**config.mk**
```make
export PLATFORM = ihp-sg13g2
export DESIGN_NAME = pt_tx_sequencer
export DESIGN_NICKNAME = d
export VERILOG_FILES = /design/src/rtl/pt_tx_sequencer_pkg.sv /design/src/rtl/pt_payload_slot.sv /design/src/rtl/pt_tx_sequencer.sv
export SDC_FILE = /design/constraint.sdc
export NUM_CORES = 1
export LEC_CHECK = 0
export ABC_AREA = 1
export BUFFER_PORTS_ARGS = -buffer_cell sg13g2_buf_2
export CAP_MARGIN = 20
export CORE_ASPECT_RATIO = 1.5
export CORE_UTILIZATION = 54
export DETAILED_ROUTE_END_ITERATION = 16
export PLACE_DENSITY = 0.81
export SLEW_MARGIN = 5
export SYNTH_ARGS = -nofsm -noshare
export SYNTH_HDL_FRONTEND = slang
export SYNTH_HIERARCHICAL = 1
export SYNTH_SLANG_ARGS = --single-unit
```
**constraint.sdc**
```tcl
create_clock -name clk -period 2.1 [get_ports clk]
set_clock_uncertainty 0.15 [all_clocks]
set_input_delay 0.525 -clock clk [delete_from_list [all_inputs] [get_ports clk]]
set_output_delay 0.525 -clock clk [all_outputs]
set_load 0.01 [all_outputs]
```
**src/rtl/pt_tx_sequencer_pkg.sv**
```systemverilog
// rtl/pt_tx_sequencer_pkg.sv - shared widths, defaults and FSM state type for the PT2262 tx sequencer
package pt_tx_sequencer_pkg;

    localparam int PT_PAYLOAD_W      = 24;
    localparam int PT_DEFAULT_REPEAT = 16;

    typedef enum logic [1:0] {
        IDLE = 2'd0,
        LOAD = 2'd1,
        RUN  = 2'd2,
        GAP  = 2'd3
    } pt_state_e;

endpackage

```
**src/rtl/pt_payload_slot.sv**
```systemverilog
// rtl/pt_payload_slot.sv - one-entry pending payload register with drop-on-full overflow pulse
module pt_payload_slot
    import pt_tx_sequencer_pkg::*;
(
    input  logic                    clk,
    input  logic                    reset,
    input  logic                    push,
    input  logic [PT_PAYLOAD_W-1:0] din,
    input  logic                    pop,
    output logic [PT_PAYLOAD_W-1:0] dout,
    output logic                    valid,
    output logic                    overflow
);

    logic [PT_PAYLOAD_W-1:0] data_q, data_d;
    logic                    valid_q, valid_d;
    logic                    ovf_q, ovf_d;

    // A pop in the same cycle frees the entry, so a simultaneous push is accepted.
    always_comb begin
        data_d  = data_q;
        valid_d = valid_q;
        ovf_d   = 1'b0;
        if (pop) begin
            valid_d = 1'b0;
        end
        if (push) begin
            if (!valid_q || pop) begin
                data_d  = din;
                valid_d = 1'b1;
            end else begin
                ovf_d = 1'b1;
            end
        end
    end

    always_ff @(posedge clk or posedge reset) begin
        if (reset) begin
            data_q  <= '0;
            valid_q <= 1'b0;
            ovf_q   <= 1'b0;
        end else begin
            data_q  <= data_d;
            valid_q <= valid_d;
            ovf_q   <= ovf_d;
        end
    end

    assign dout     = data_q;
    assign valid    = valid_q;
    assign overflow = ovf_q;

endmodule

```
**src/rtl/pt_tx_sequencer.sv**
```systemverilog
// rtl/pt_tx_sequencer.sv - repeats each 24-bit payload as REPEAT_COUNT pt_enc frames with optional idle gap
module pt_tx_sequencer
    import pt_tx_sequencer_pkg::*;
#(
    parameter int REPEAT_COUNT = PT_DEFAULT_REPEAT,
    parameter int GAP_CYCLES   = 0
) (
    input  logic                    clk,
    input  logic                    reset,
    input  logic                    pl_valid,
    input  logic [PT_PAYLOAD_W-1:0] pl_data,
    output logic                    rx_ready,
    output logic                    enc_ld,
    output logic [PT_PAYLOAD_W-1:0] enc_ad,
    input  logic                    enc_done,
    output logic                    busy,
    output logic                    overflow
);

    localparam int REP_W = $clog2(REPEAT_COUNT + 1);
    localparam int GAP_W = (GAP_CYCLES > 0) ? $clog2(GAP_CYCLES + 1) : 1;
    localparam logic [REP_W-1:0] REP_MAX  = REP_W'(REPEAT_COUNT);
    localparam logic [GAP_W-1:0] GAP_INIT = GAP_W'((GAP_CYCLES > 0) ? GAP_CYCLES - 1 : 0);

    pt_state_e               state_q, state_d;
    logic                    ld_q, ld_d;
    logic [PT_PAYLOAD_W-1:0] ad_q, ad_d;
    logic [REP_W-1:0]        rep_q, rep_d, rep_inc;
    logic [GAP_W-1:0]        gap_q, gap_d;
    logic                    pop;
    logic                    pend_v;
    logic [PT_PAYLOAD_W-1:0] pend_data;

    pt_payload_slot u_slot (
        .clk      (clk),
        .reset    (reset),
        .push     (pl_valid),
        .din      (pl_data),
        .pop      (pop),
        .dout     (pend_data),
        .valid    (pend_v),
        .overflow (overflow)
    );

    assign rep_inc = rep_q + REP_W'(1);

    always_comb begin
        state_d = state_q;
        ld_d    = 1'b0;
        ad_d    = ad_q;
        rep_d   = rep_q;
        gap_d   = gap_q;
        pop     = 1'b0;
        case (state_q)
            IDLE: begin
                // Wait for the encoder too, so a frame still running across a reset is not clobbered.
                if (pend_v && enc_done) begin
                    pop     = 1'b1;
                    ad_d    = pend_data;
                    rep_d   = '0;
                    ld_d    = 1'b1;
                    state_d = LOAD;
                end
            end
            LOAD: begin
                if (enc_done) begin
                    ld_d = 1'b1;
                end else begin
                    state_d = RUN;
                end
            end
            RUN: begin
                if (enc_done) begin
                    rep_d = rep_inc;
                    if (GAP_CYCLES > 0) begin
                        gap_d   = GAP_INIT;
                        state_d = GAP;
                    end else if (rep_inc == REP_MAX) begin
                        state_d = IDLE;
                    end else begin
                        ld_d    = 1'b1;
                        state_d = LOAD;
                    end
                end
            end
            GAP: begin
                if (gap_q == '0) begin
                    if (rep_q < REP_MAX) begin
                        ld_d    = 1'b1;
                        state_d = LOAD;
                    end else begin
                        state_d = IDLE;
                    end
                end else begin
                    gap_d = gap_q - GAP_W'(1);
                end
            end
            default: state_d = IDLE;
        endcase
    end

    always_ff @(posedge clk or posedge reset) begin
        if (reset) begin
            state_q <= IDLE;
            ld_q    <= 1'b0;
            ad_q    <= '0;
            rep_q   <= '0;
            gap_q   <= '0;
        end else begin
            state_q <= state_d;
            ld_q    <= ld_d;
            ad_q    <= ad_d;
            rep_q   <= rep_d;
            gap_q   <= gap_d;
        end
    end

    assign rx_ready = !pend_v;
    assign enc_ld   = ld_q;
    assign enc_ad   = ad_q;
    assign busy     = (state_q != IDLE);

endmodule

```
# == Word level (Yosys, flattened, before mapping) ==
# Index checks and enable logic that the tools add are counted.
# classes
addsub,2
order_cmp,1
n_reduce_logical,10
eq_ne,8
mux,24
# ops
cell,count
$mux 1,15
$mux 5,2
$pmux 5 s2,1
$mux 2,4
$ne 2x2->1 const B,4
$pmux 2 s4,1
$add 5x1->5 const B,1
$eq 5x5->1 const B,1
$lt 5x5->1 const B,1
$eq 2x2->1 const B,2
$pmux 1 s4,1
$reduce_and 2->1,2
$reduce_and 4->1,1
$reduce_bool 2->1,2
$reduce_and 3->1,1
$eq 2x1->1 const B,1
$logic_not 2->1,1
$logic_and 1x1->1,1
$logic_not 1->1,1
$logic_or 1x1->1,1
$sub 1x1->1 const B,1
# totals
regBits,59
output_inout_bits,28
elab_cells,53
input_bits,28

# == Logic depth before layout (Yosys ltp) ==
# Gate-level depths: netlist of the first run.
# logic_depth
ltp_word,6
ltp_mapped,12
ltp_nobuf,9

# == Hierarchy ==
# Netlist of the first run, hierarchy kept.
# modules_own_cells
module,cells_each,seq_area_each_um2,area_per_inst_um2,instances
pt_tx_sequencer,158,1567.6,2534.7,1
pt_payload_slot,112,1273.7,1988.6,1

# == Least setup slack after synthesis of the first run ==
# OpenSTA, ideal clock, no wires.
# synth_timing
kind,input-to-reg
start,input port enc_done
end,register u_slot.data_q[2] (netlist: u_slot/dout[2])
n_path_buf,3
path_slack_ps,377
arrival_ps,1454
setup_ps,119
required_time_ps,1831
stages,11
cell_sequence,inv_2 > nor3_2 > nand2_2 > buf_4 > buf_8 > inv_1 > inv_2 > nand2_2 > buf_1 > nand3_1 > nand2_1
# synth_between
elab_chain_len,5
# synth_lines
element,line_no,source
from (decl),pt_tx_sequencer.sv:15,"input logic enc_done,"
$logic_and 1x1->1,pt_tx_sequencer.sv:57,if (pend_v && enc_done) begin
$mux 1,pt_tx_sequencer.sv:57,
$mux 1,pt_tx_sequencer.sv:54,case (state_q)
via pop,pt_tx_sequencer.sv:30,logic pop;
$logic_or 1x1->1,pt_payload_slot.sv:28,if (!valid_q || pop) begin
$reduce_and 2->1 (no source line),n/a,
to (signal assigned),pt_payload_slot.sv:43,data_q <= data_d;
to (decl),pt_payload_slot.sv:15,"logic [PT_PAYLOAD_W-1:0] data_q, data_d;"
# The timed path passes the listed nets, and every way through them passes these cells.
# A chain may end at the register's enable or synchronous reset.

# == Worst setup path after layout of the first run ==
# layout_timing
start,register state_q[1]
end,output port busy
# layout_between
elab_chain_len,1
# layout_lines
element,line_no,source
from (decl),pt_tx_sequencer.sv:25,"pt_state_e state_q, state_d;"
from (signal assigned),pt_tx_sequencer.sv:110,state_q <= state_d;
$reduce_bool 2->1,pt_tx_sequencer.sv:121,assign busy = (state_q != IDLE);
to (decl),pt_tx_sequencer.sv:16,"output logic busy,"
# No other way between the ends.

==> results of run 1 <==
## worst paths after layout
kind / slack (ps) / startpoint / depth (start not counted) / to
worst max-delay path: 670 / state_q[1] / 3 / busy
worst min-delay path: 130 / u_slot/dout[4] / 2 / u_slot/dout[4]
worst max register to register: 680 / state_q[1] / 7 / enc_ad[17]
worst min register to register: 130 / u_slot/dout[4] / 2 / u_slot/dout[4]
max in group asynchronous: 970 / reset / 4 / enc_ad[1]
min in group asynchronous: 410 / reset / 2 / enc_ad[20]
## metal layers
| layer | vias to the layer above | track usage | share of wire |
|---|---|---|---|
| Metal1 | 1069 | - | - |
| Metal2 | 853 | 0.190 | 0.58 |
| Metal5 | - | 0 | 0 |
| Metal3 | 26 | 0.100 | 0.41 |
| Metal4 | 0 | 0 | 0.015 |
## stage by stage
step / setup slack (ps) / total power, uW / util / std cells
global route: 569 / 4130 / 0.671 / 361
CTS: 648 / 3960 / 0.671 / 361
floorplan: 377 / 2750 / - / 270
finish: 668 / 3930 / 0.671 / 361
detailed placement: 400 / 3050 / 0.619 / 338
global placement: 433 / 3010 / 0.619 / 338
## layout by cell type (no fill, tap or decap)
cell       n
a21oi_1    5
nand2_1   84
nand3_1   28
and3_1     1
nand2_2    3
buf_1     24
nor2_1     8
o21ai_1   28
nor3_2     1
buf_2     56
dfrbpq_1  58
nand2b_1   2
buf_4      1
inv_1     44
buf_8     16
inv_2      2
## worst max-delay path: cells and delay by family, from the launching register on
kind	cells	cell delay (ps)
buf+inv	2	140
simple gates	1	60
flops	1	240
## flip-flops by register name, summed over array words and instances, names as in the netlist
register / cells
rep_q: 5
state_q: 2
u_slot/dout: 24
enc_ad: 24
u_slot/valid: 1
enc_ld: 1
u_slot/overflow: 1
## power by group
| group | internal [uW] | switching (uW) |
|---|---|---|
| combinational | 314 | 450 |
| sequential | 2120 | 159 |
| clock | 581 | 307 |
| total | 3010 | 915 |
## logic make-up (layout without fill, tap and decap cells)
kind of cell	after synthesis	count (layout)	synth area share
simple gates	127	127	0.221
flops	58	58	0.628
compound gates	33	33	0.0662
buf+inv	52	143	0.0842
## final cells by class
class                           instances  share of cell area
Clock buffer                           17              0.0716
Sequential cell                        58               0.519
Inverter                               40              0.0405
Clock inverter                          6             0.00597
Timing Repair Buffer                   80               0.125
Multi-Input combinational cell        160               0.238
==> out/results.ini, run 1 <==
[timing]
min_period_ps=1430
drv_slew=0
tns_ps=0
relSlewSlack=0.910
worst_pin_slew_ps=226
rsz0062_at_grt=no
max_clock_freq_mhz=698
hold_violations=0
drv_fanout=1
finalSetupViolations=0
period_share=0.682
hold_ws_ps=134

[cts]
clock_latency_ps=330
hold_buffers=0
cts_sinks=58
postCtsSetupBuffers=0
tritoncts=done
clk_pin_slew_ps=30
h-tree-depth=4
clockBufferDepth=2
cts_resized=0
cts_root_buf=buf_4
cts-buffers-inserted=17

[run]
cap_violations=0

[detailed_routing]
wl_per_cell_um=21.1
metal3_length_um=3090
drc=0
wl_metal2_um=4410
wl_metal4_um=113
ant_nets=0
wl_um=7610
first_pass_iters=4
first_iter_violations=93
vias=1948
vias_per_cell=5.40

[synth]
synth.most_common_cell=nand2_1
syn_area_per_cell_um2=16.8
syn_inst=270
synth_ff_type=dfrbpq_1
yosys_warnings=4
netlist_top_cells_area=dfrbpq_1, nand2_1, nand3_1
synth.distinct_cells=16
post-synth-top-area-fraction=0.628
synthTopCellsByCount=nand2_1, dfrbpq_1, inv_1
yosys.area.top_type=dfrbpq_1
ys_seq_area_frac=0.628
syn_area_um2=4520
syn-num-nets=298
ys_ff_latch=58

[placed_design]
postPlaceCellArea_um2=5050
gp_congestion=0.481
hpwl_um=5760
io_buffers=55

[finish]
diodes=0
multi_input_area_um2=1300
area_growth_pct=20.9
fin_nets=385
final_layout_size_suffix_gt1_frac=0.219
nFillCells=406
seqCellArea_um2=2840
fin_area_um2=5470

[critical_path]
cp-end-kind=primary output
worstPathCellList=nor2_1 > inv_1 > buf_2
path_class=flip-flop to primary output
cpMaxStageDelayCell=dfrbpq_1
cp.required_ps=1420
cp-start-kind=flip-flop
critical-path-max-stage-delay_ps=240
cp_max_fo=6
worstPathArrival_ps=760

[power_and_ir_drop]
power_density_nw_per_um2=718
ir_drop_uv=8300
leakagePower_uw=0.200

[floorplan]
initial_core_util=0.555
ios=56
die_x_um=110
die_area_um2=16100
die_height_um=147
coreArea_um2=8160
row_count=29
n_tap_cell=0

[worst_hold_path]
min_path_type=flip-flop to flip-flop

[run_status]
failed_checks=fanout limit
outcome=finished with violations

[grt]
antenna_found_initial=0
overflow=0
grt_pass1_vias=1974
track_usage=0.0695
grt_pass1_wl_um=12000
grt_max_degree=17

Note: power is estimated with default switching activity, not from simulation.
==> run 2: changes to the inputs <==
Clock period 2.1 ns to 1.5 ns, I/O delays scaled along.
==> run 2 against run 1 <==
  * The flow still finishes with violations (fanout limit)
  * Sequential cell count did not move
  * Cell count rose by 1.4%
  * Sequential share of layout area fell by 1.7 points
  * Critical path depth rose by 7
  * Clock-buffer cell count did not move
  * Wire length fell by 1.5%
  * Non-clock buffer count rose by 5
  * Worst setup slack got worse by 510 ps
  * Final area rose by 3.4%
  * Critical path type is now flip-flop to flip-flop
  * Largest cell class unchanged
==> out/results.ini, run 2 (synthesis results as in run 1) <==
[timing]
hold_violations=0  ; unchanged
relSlewSlack=0.911  ; +0.00142
rsz0062_at_grt=no
finalSetupViolations=0  ; unchanged
drv_slew=0  ; unchanged
period_share=0.892
worst_pin_slew_ps=222  ; -3.56 ps
drv_fanout=1  ; unchanged
tns_ps=0  ; unchanged
setup_slack_ps=162  ; -506 ps
max_clock_freq_mhz=747
min_period_ps=1340

[grt]
overflow=0  ; unchanged
grt_pass1_wl_um=12300  ; +2.6%
track_usage=0.0707  ; +0.00122
metal4_usage=0  ; unchanged
grt_max_degree=17  ; unchanged
antenna_found_initial=0  ; unchanged
grtUsagemetal3=0.0996  ; -0.000664
use_metal2=0.197  ; +0.00661
top_usage_layer=Metal2
grt_pass1_vias=1986  ; +0.61%

[detailed_routing]
first_iter_violations=80  ; -14%
vias=1913  ; -1.8%
ant_nets=0  ; unchanged
vias_per_cell=5.23  ; -3.1%
first_pass_iters=4  ; unchanged
wl_metal2_um=4290  ; -2.7%
wl_metal4_um=186  ; +65%
wl_per_cell_um=20.5  ; -2.9%
wl_um=7490  ; -1.5%
drc=0  ; unchanged
metal3_length_um=3020  ; -2.2%

[cts]
clk_pin_slew_ps=30  ; about the same
cts_sinks=58  ; unchanged
clock_latency_ps=320  ; about the same
clockBufferDepth=2  ; unchanged
postCtsSetupBuffers=0  ; unchanged
h-tree-depth=4  ; unchanged
tritoncts=done
cts_resized=0  ; unchanged
cts_root_buf=buf_4
hold_buffers=0  ; unchanged
cts-buffers-inserted=17  ; unchanged

[floorplan]
die_area_um2=16100  ; unchanged
n_tap_cell=0  ; unchanged
coreArea_um2=8160  ; unchanged
ios=56  ; unchanged
initial_core_util=0.555  ; unchanged
die_x_um=110  ; unchanged
row_count=29  ; unchanged
die_height_um=147  ; unchanged

[run_status]
outcome=finished with violations
failed_checks=fanout limit

[finish]
fin_nets=390  ; +1.3%
final_common_cell=nand2_1
diodes=0  ; unchanged
area_growth_pct=25.0
final_cell_mix=nand2_1, dfrbpq_1, buf_2, inv_1
final_util=0.693  ; +0.0227
final_layout_size_suffix_gt1_frac=0.276  ; +0.0571

[placed_design]
io_buffers=55  ; unchanged
dp_slack_ps=65.9  ; -334 ps
hpwl_um=5940  ; +3.1%
gp_congestion=0.491  ; +2.0%

[critical_path]
path_class=flip-flop to flip-flop
cp-start-kind=flip-flop
cp.required_ps=1550  ; +130 ps
cp_max_fo=8  ; +2
worstPathArrival_ps=1390  ; +630 ps
cp-end-kind=flip-flop

[power_and_ir_drop]
pwr-share-seq=0.568  ; -0.012
switching_share=0.234  ; +0.00126
power.switching_uw=1320  ; +44%
ir_drop_uv=12000  ; +44%
clock_power_share=0.220  ; -0.006
p_int_uw=4320  ; +43%
leakagePower_uw=0.192  ; -4.1%
power_frac_comb=0.212  ; +0.018
power_density_nw_per_um2=998  ; +39%

[worst_hold_path]
min_path_type=primary input to flip-flop

[run]
cap_violations=0  ; unchanged

## run 2: worst paths after layout
path | startpoint | to | slack, ps | depth (start not counted)
max | state_q[1] | u_slot/dout[7] | 160 | 10
min | pl_data[12] | u_slot/dout[12] | 70 | 3
max reg2reg | state_q[1] | u_slot/dout[7] | 160 | 10
min reg2reg | u_slot/dout[12] | u_slot/dout[12] | 130 | 2
max in group asynchronous | reset | rep_q[1] | 700 | 3
min in group asynchronous | reset | enc_ad[19] | 200 | 2
## run 2: power by group through the flow
| stage | logic, uW | clock network (uW) | registers [uW] |
|---|---|---|---|
| 2_1_floorplan | 706 | 0 | 3220 |
| 3_3_place_gp | 1160 | 0 | 3210 |
| 3_5_place_dp | 1200 | 0 | 3230 |
| 4_1_cts | 1210 | 1260 | 3210 |
| 5_1_grt | 1350 | 1330 | 3260 |
| 6_report | 1190 | 1240 | 3210 |
## run 2: cell type report
cell class                 count  area (um^2)
clock buffer                  17          392
clock inverter                 6         32.7
fill                         401         2500
inverter                      40          238
multi-input combinational    160         1350
sequential                    58         2840
timing repair buffer          85          800
## run 2: per-layer routing
layer,part of all wire,up-vias
Metal5,0,-
Metal4,0.025,0
Metal3,0.40,28
Metal2,0.57,810
Metal1,-,1075
## run 2: critical path, cell delays in order, from the launching register on
cell	delay, ps
dfrbpq_1	240
nor2_1	80
nor3_2	120
nand2_2	100
inv_4	30
inv_2	20
nand2_2	40
buf_2	140
buf_8	110
nand3_1	100
nand2_1	70
## run 2: through the flow
step           cells  hold WS [ps]  power (uW)  area, um^2
2_1_floorplan    270           115        3930        4620
3_3_place_gp     343           126        4370        5230
3_5_place_dp     343           127        4430        5230
4_1_cts          366          55.3        5690        5660
5_1_grt          366          50.5        5950        5660
6_report         366          68.7        5640        5660
==> run 3: changes to the inputs <==
Settings changed: CORE_UTILIZATION 54 to 50, PLACE_DENSITY 0.81 to 0.87, REMOVE_ABC_BUFFERS set to 1.
==> run 3 against run 2 <==
  * Sequential share of layout area up 1.4 points
  * Combinational power is 9% lower
  * Cell count shrank 0.27%
  * Utilization fell by 6.6 points
  * Highest routed layer unchanged
  * Worst hold slack got worse by 1.2 ps
  * Final area fell by 2.8%
  * Sequential cell count did not move
  * The flow still finishes with violations (fanout limit)
  * Power shrank 2.2%
  * Wire length up 3.8%
==> out/results.ini, run 3 (synthesis results as in run 1) <==
[run_status]
outcome=finished with violations
failed_checks=fanout limit

[power_and_ir_drop]
clock_power_share=0.227  ; +0.007
ir_drop_uv=5810  ; -51%
finalPower_uw=5520  ; -2.2%
p_int_uw=4220  ; -2.3%
switching_share=0.235  ; +0.000891
power.switching_uw=1300  ; -1.8%
power_frac_comb=0.196  ; -0.016
power_density_nw_per_um2=1000  ; +0.57%
pwr-share-seq=0.577  ; +0.009
leakagePower_uw=0.240  ; +25%

[cts]
hold_buffers=0  ; unchanged
clockBufferDepth=2  ; unchanged
tritoncts=done
cts_root_buf=buf_4
h-tree-depth=4  ; unchanged
postCtsSetupBuffers=0  ; unchanged
cts_sinks=58  ; unchanged
clock_latency_ps=330  ; about the same
cts_resized=0  ; unchanged
clk_pin_slew_ps=30  ; about the same
cts-buffers-inserted=17  ; unchanged

[detailed_routing]
first_pass_iters=4  ; unchanged
wl_um=7780  ; +3.8%
ant_nets=0  ; unchanged
vias=1915  ; +0.10%
drc=0  ; unchanged
wl_per_cell_um=21.3  ; +4.1%
first_iter_violations=121  ; +51%
vias_per_cell=5.25  ; +0.38%

[timing]
min_period_ps=1280  ; -54.0 ps
finalSetupViolations=0  ; unchanged
tns_ps=0  ; unchanged
period_share=0.856  ; -0.0360
drv_slew=0  ; unchanged
hold_violations=0  ; unchanged
drv_fanout=1  ; unchanged
setup_slack_ps=216  ; +54.0 ps
relSlewSlack=0.913  ; +0.00179
hold_ws_ps=67.6  ; -1.19 ps
rsz0062_at_grt=no
worst_pin_slew_ps=218  ; -4.48 ps
max_clock_freq_mhz=779  ; +4.2%

[critical_path]
r2r_cells=9  ; -1
r2r_start=state_q[1]
crit_path_start=state_q[1]
cpMaxStageDelayCell=dfrbpq_1
path_depth=3  ; -7
path_class=flip-flop to primary output
cp_top_family=flip-flops
cp.required_ps=970  ; -580 ps
cp_num_buf_inv=2  ; -2
critical-path-max-stage-delay_ps=230  ; about the same
worstPathArrival_ps=760  ; -630 ps
worstPathCellList=nor2_1 > inv_1 > buf_2
cp-start-kind=flip-flop
cp-end-kind=primary output
cp_max_fo=6  ; -2

[placed_design]
gp_congestion=0.505  ; +2.7%
dp_cells=342  ; -0.29%
hpwl_um=6130  ; +3.2%
io_buffers=55  ; unchanged
dp_slack_ps=88.8  ; +22.9 ps

[finish]
fin_nets=389  ; -0.26%
final_cell_mix=nand2_1, dfrbpq_1, buf_2, inv_1
final_common_cell=nand2_1
nFillCells=444  ; +11%
area_growth_pct=21.6
diodes=0  ; unchanged
multi_input_area_um2=1300  ; -3.8%
final_layout_size_suffix_gt1_frac=0.216  ; -0.0595
seqCellArea_um2=2840  ; unchanged
layout.cells.non_filler=365  ; -0.27%

[floorplan]
die_area_um2=17100  ; +5.7%
ios=56  ; unchanged
coreArea_um2=8760  ; +7.5%
initial_core_util=0.516  ; -0.0385
row_count=30  ; +3.4%
die_height_um=151  ; +3.0%
die_x_um=113  ; +2.7%
n_tap_cell=0  ; unchanged

[worst_hold_path]
min_path_type=primary input to flip-flop
hp-start=pl_data[14]
hold_path_depth=3  ; unchanged

[grt]
grt_pass1_vias=1883  ; -5.2%
grt_pass1_wl_um=12500  ; +1.2%
overflow=0  ; unchanged
grt_max_degree=17  ; unchanged
antenna_found_initial=0  ; unchanged
track_usage=0.0681  ; -0.00263

[run]
cap_violations=0  ; unchanged

-- run 3: changes by cell type in the layout (fill, tap and decap cells not counted), moves of 2 or more --
cell and delta:
buf_1 +6, buf_4 -2, buf_8 -4, nand2_1 +14
nand2_2 -14
-- run 3: layout make-up --
| class | instances | area share |
|---|---|---|
| Clock buffer | 17 | 0.0713 |
| Multi-Input combinational cell | 160 | 0.237 |
| Sequential cell | 58 | 0.517 |
| Inverter | 40 | 0.0403 |
| Timing Repair Buffer | 84 | 0.129 |
| Clock inverter | 6 | 0.00594 |
-- run 3: routing by layer --
metal | GRT usage | routed length (um)
Metal2 | 0.203 | 4960
Metal3 | 0.0814 | 2680
Metal4 | 0 | 138
Metal5 | 0 | 0
-- run 3: power groups by stage --
stage	clock network (uW)	registers [uW]	logic (uW)
6_report	1250	3190	1080
5_1_grt	1340	3240	1230
4_1_cts	1270	3190	1090
3_5_place_dp	0	3210	1090
3_3_place_gp	0	3190	1030
2_1_floorplan	0	3200	554
-- run 3: final timing paths --
path                                         to  slack (ps)
worst min register to register  u_slot/dout[16]         140
worst max register to register   u_slot/dout[0]         270
max in group asynchronous            enc_ad[17]         630
worst min-delay path            u_slot/dout[14]          70
min in group asynchronous             enc_ad[6]         170
worst max-delay path                       busy         220
-- run 3: stage by stage --
step | util | instance area [um^2]
2_1_floorplan | - | 4360
3_3_place_gp | 0.579 | 5070
3_5_place_dp | 0.579 | 5070
4_1_cts | 0.628 | 5500
5_1_grt | 0.628 | 5500
6_report | 0.628 | 5500
-- run 3: worst min-delay path, cell delays in order --
cell,delay (ps)
buf_2,60
nand3_1,40
nand2_1,40
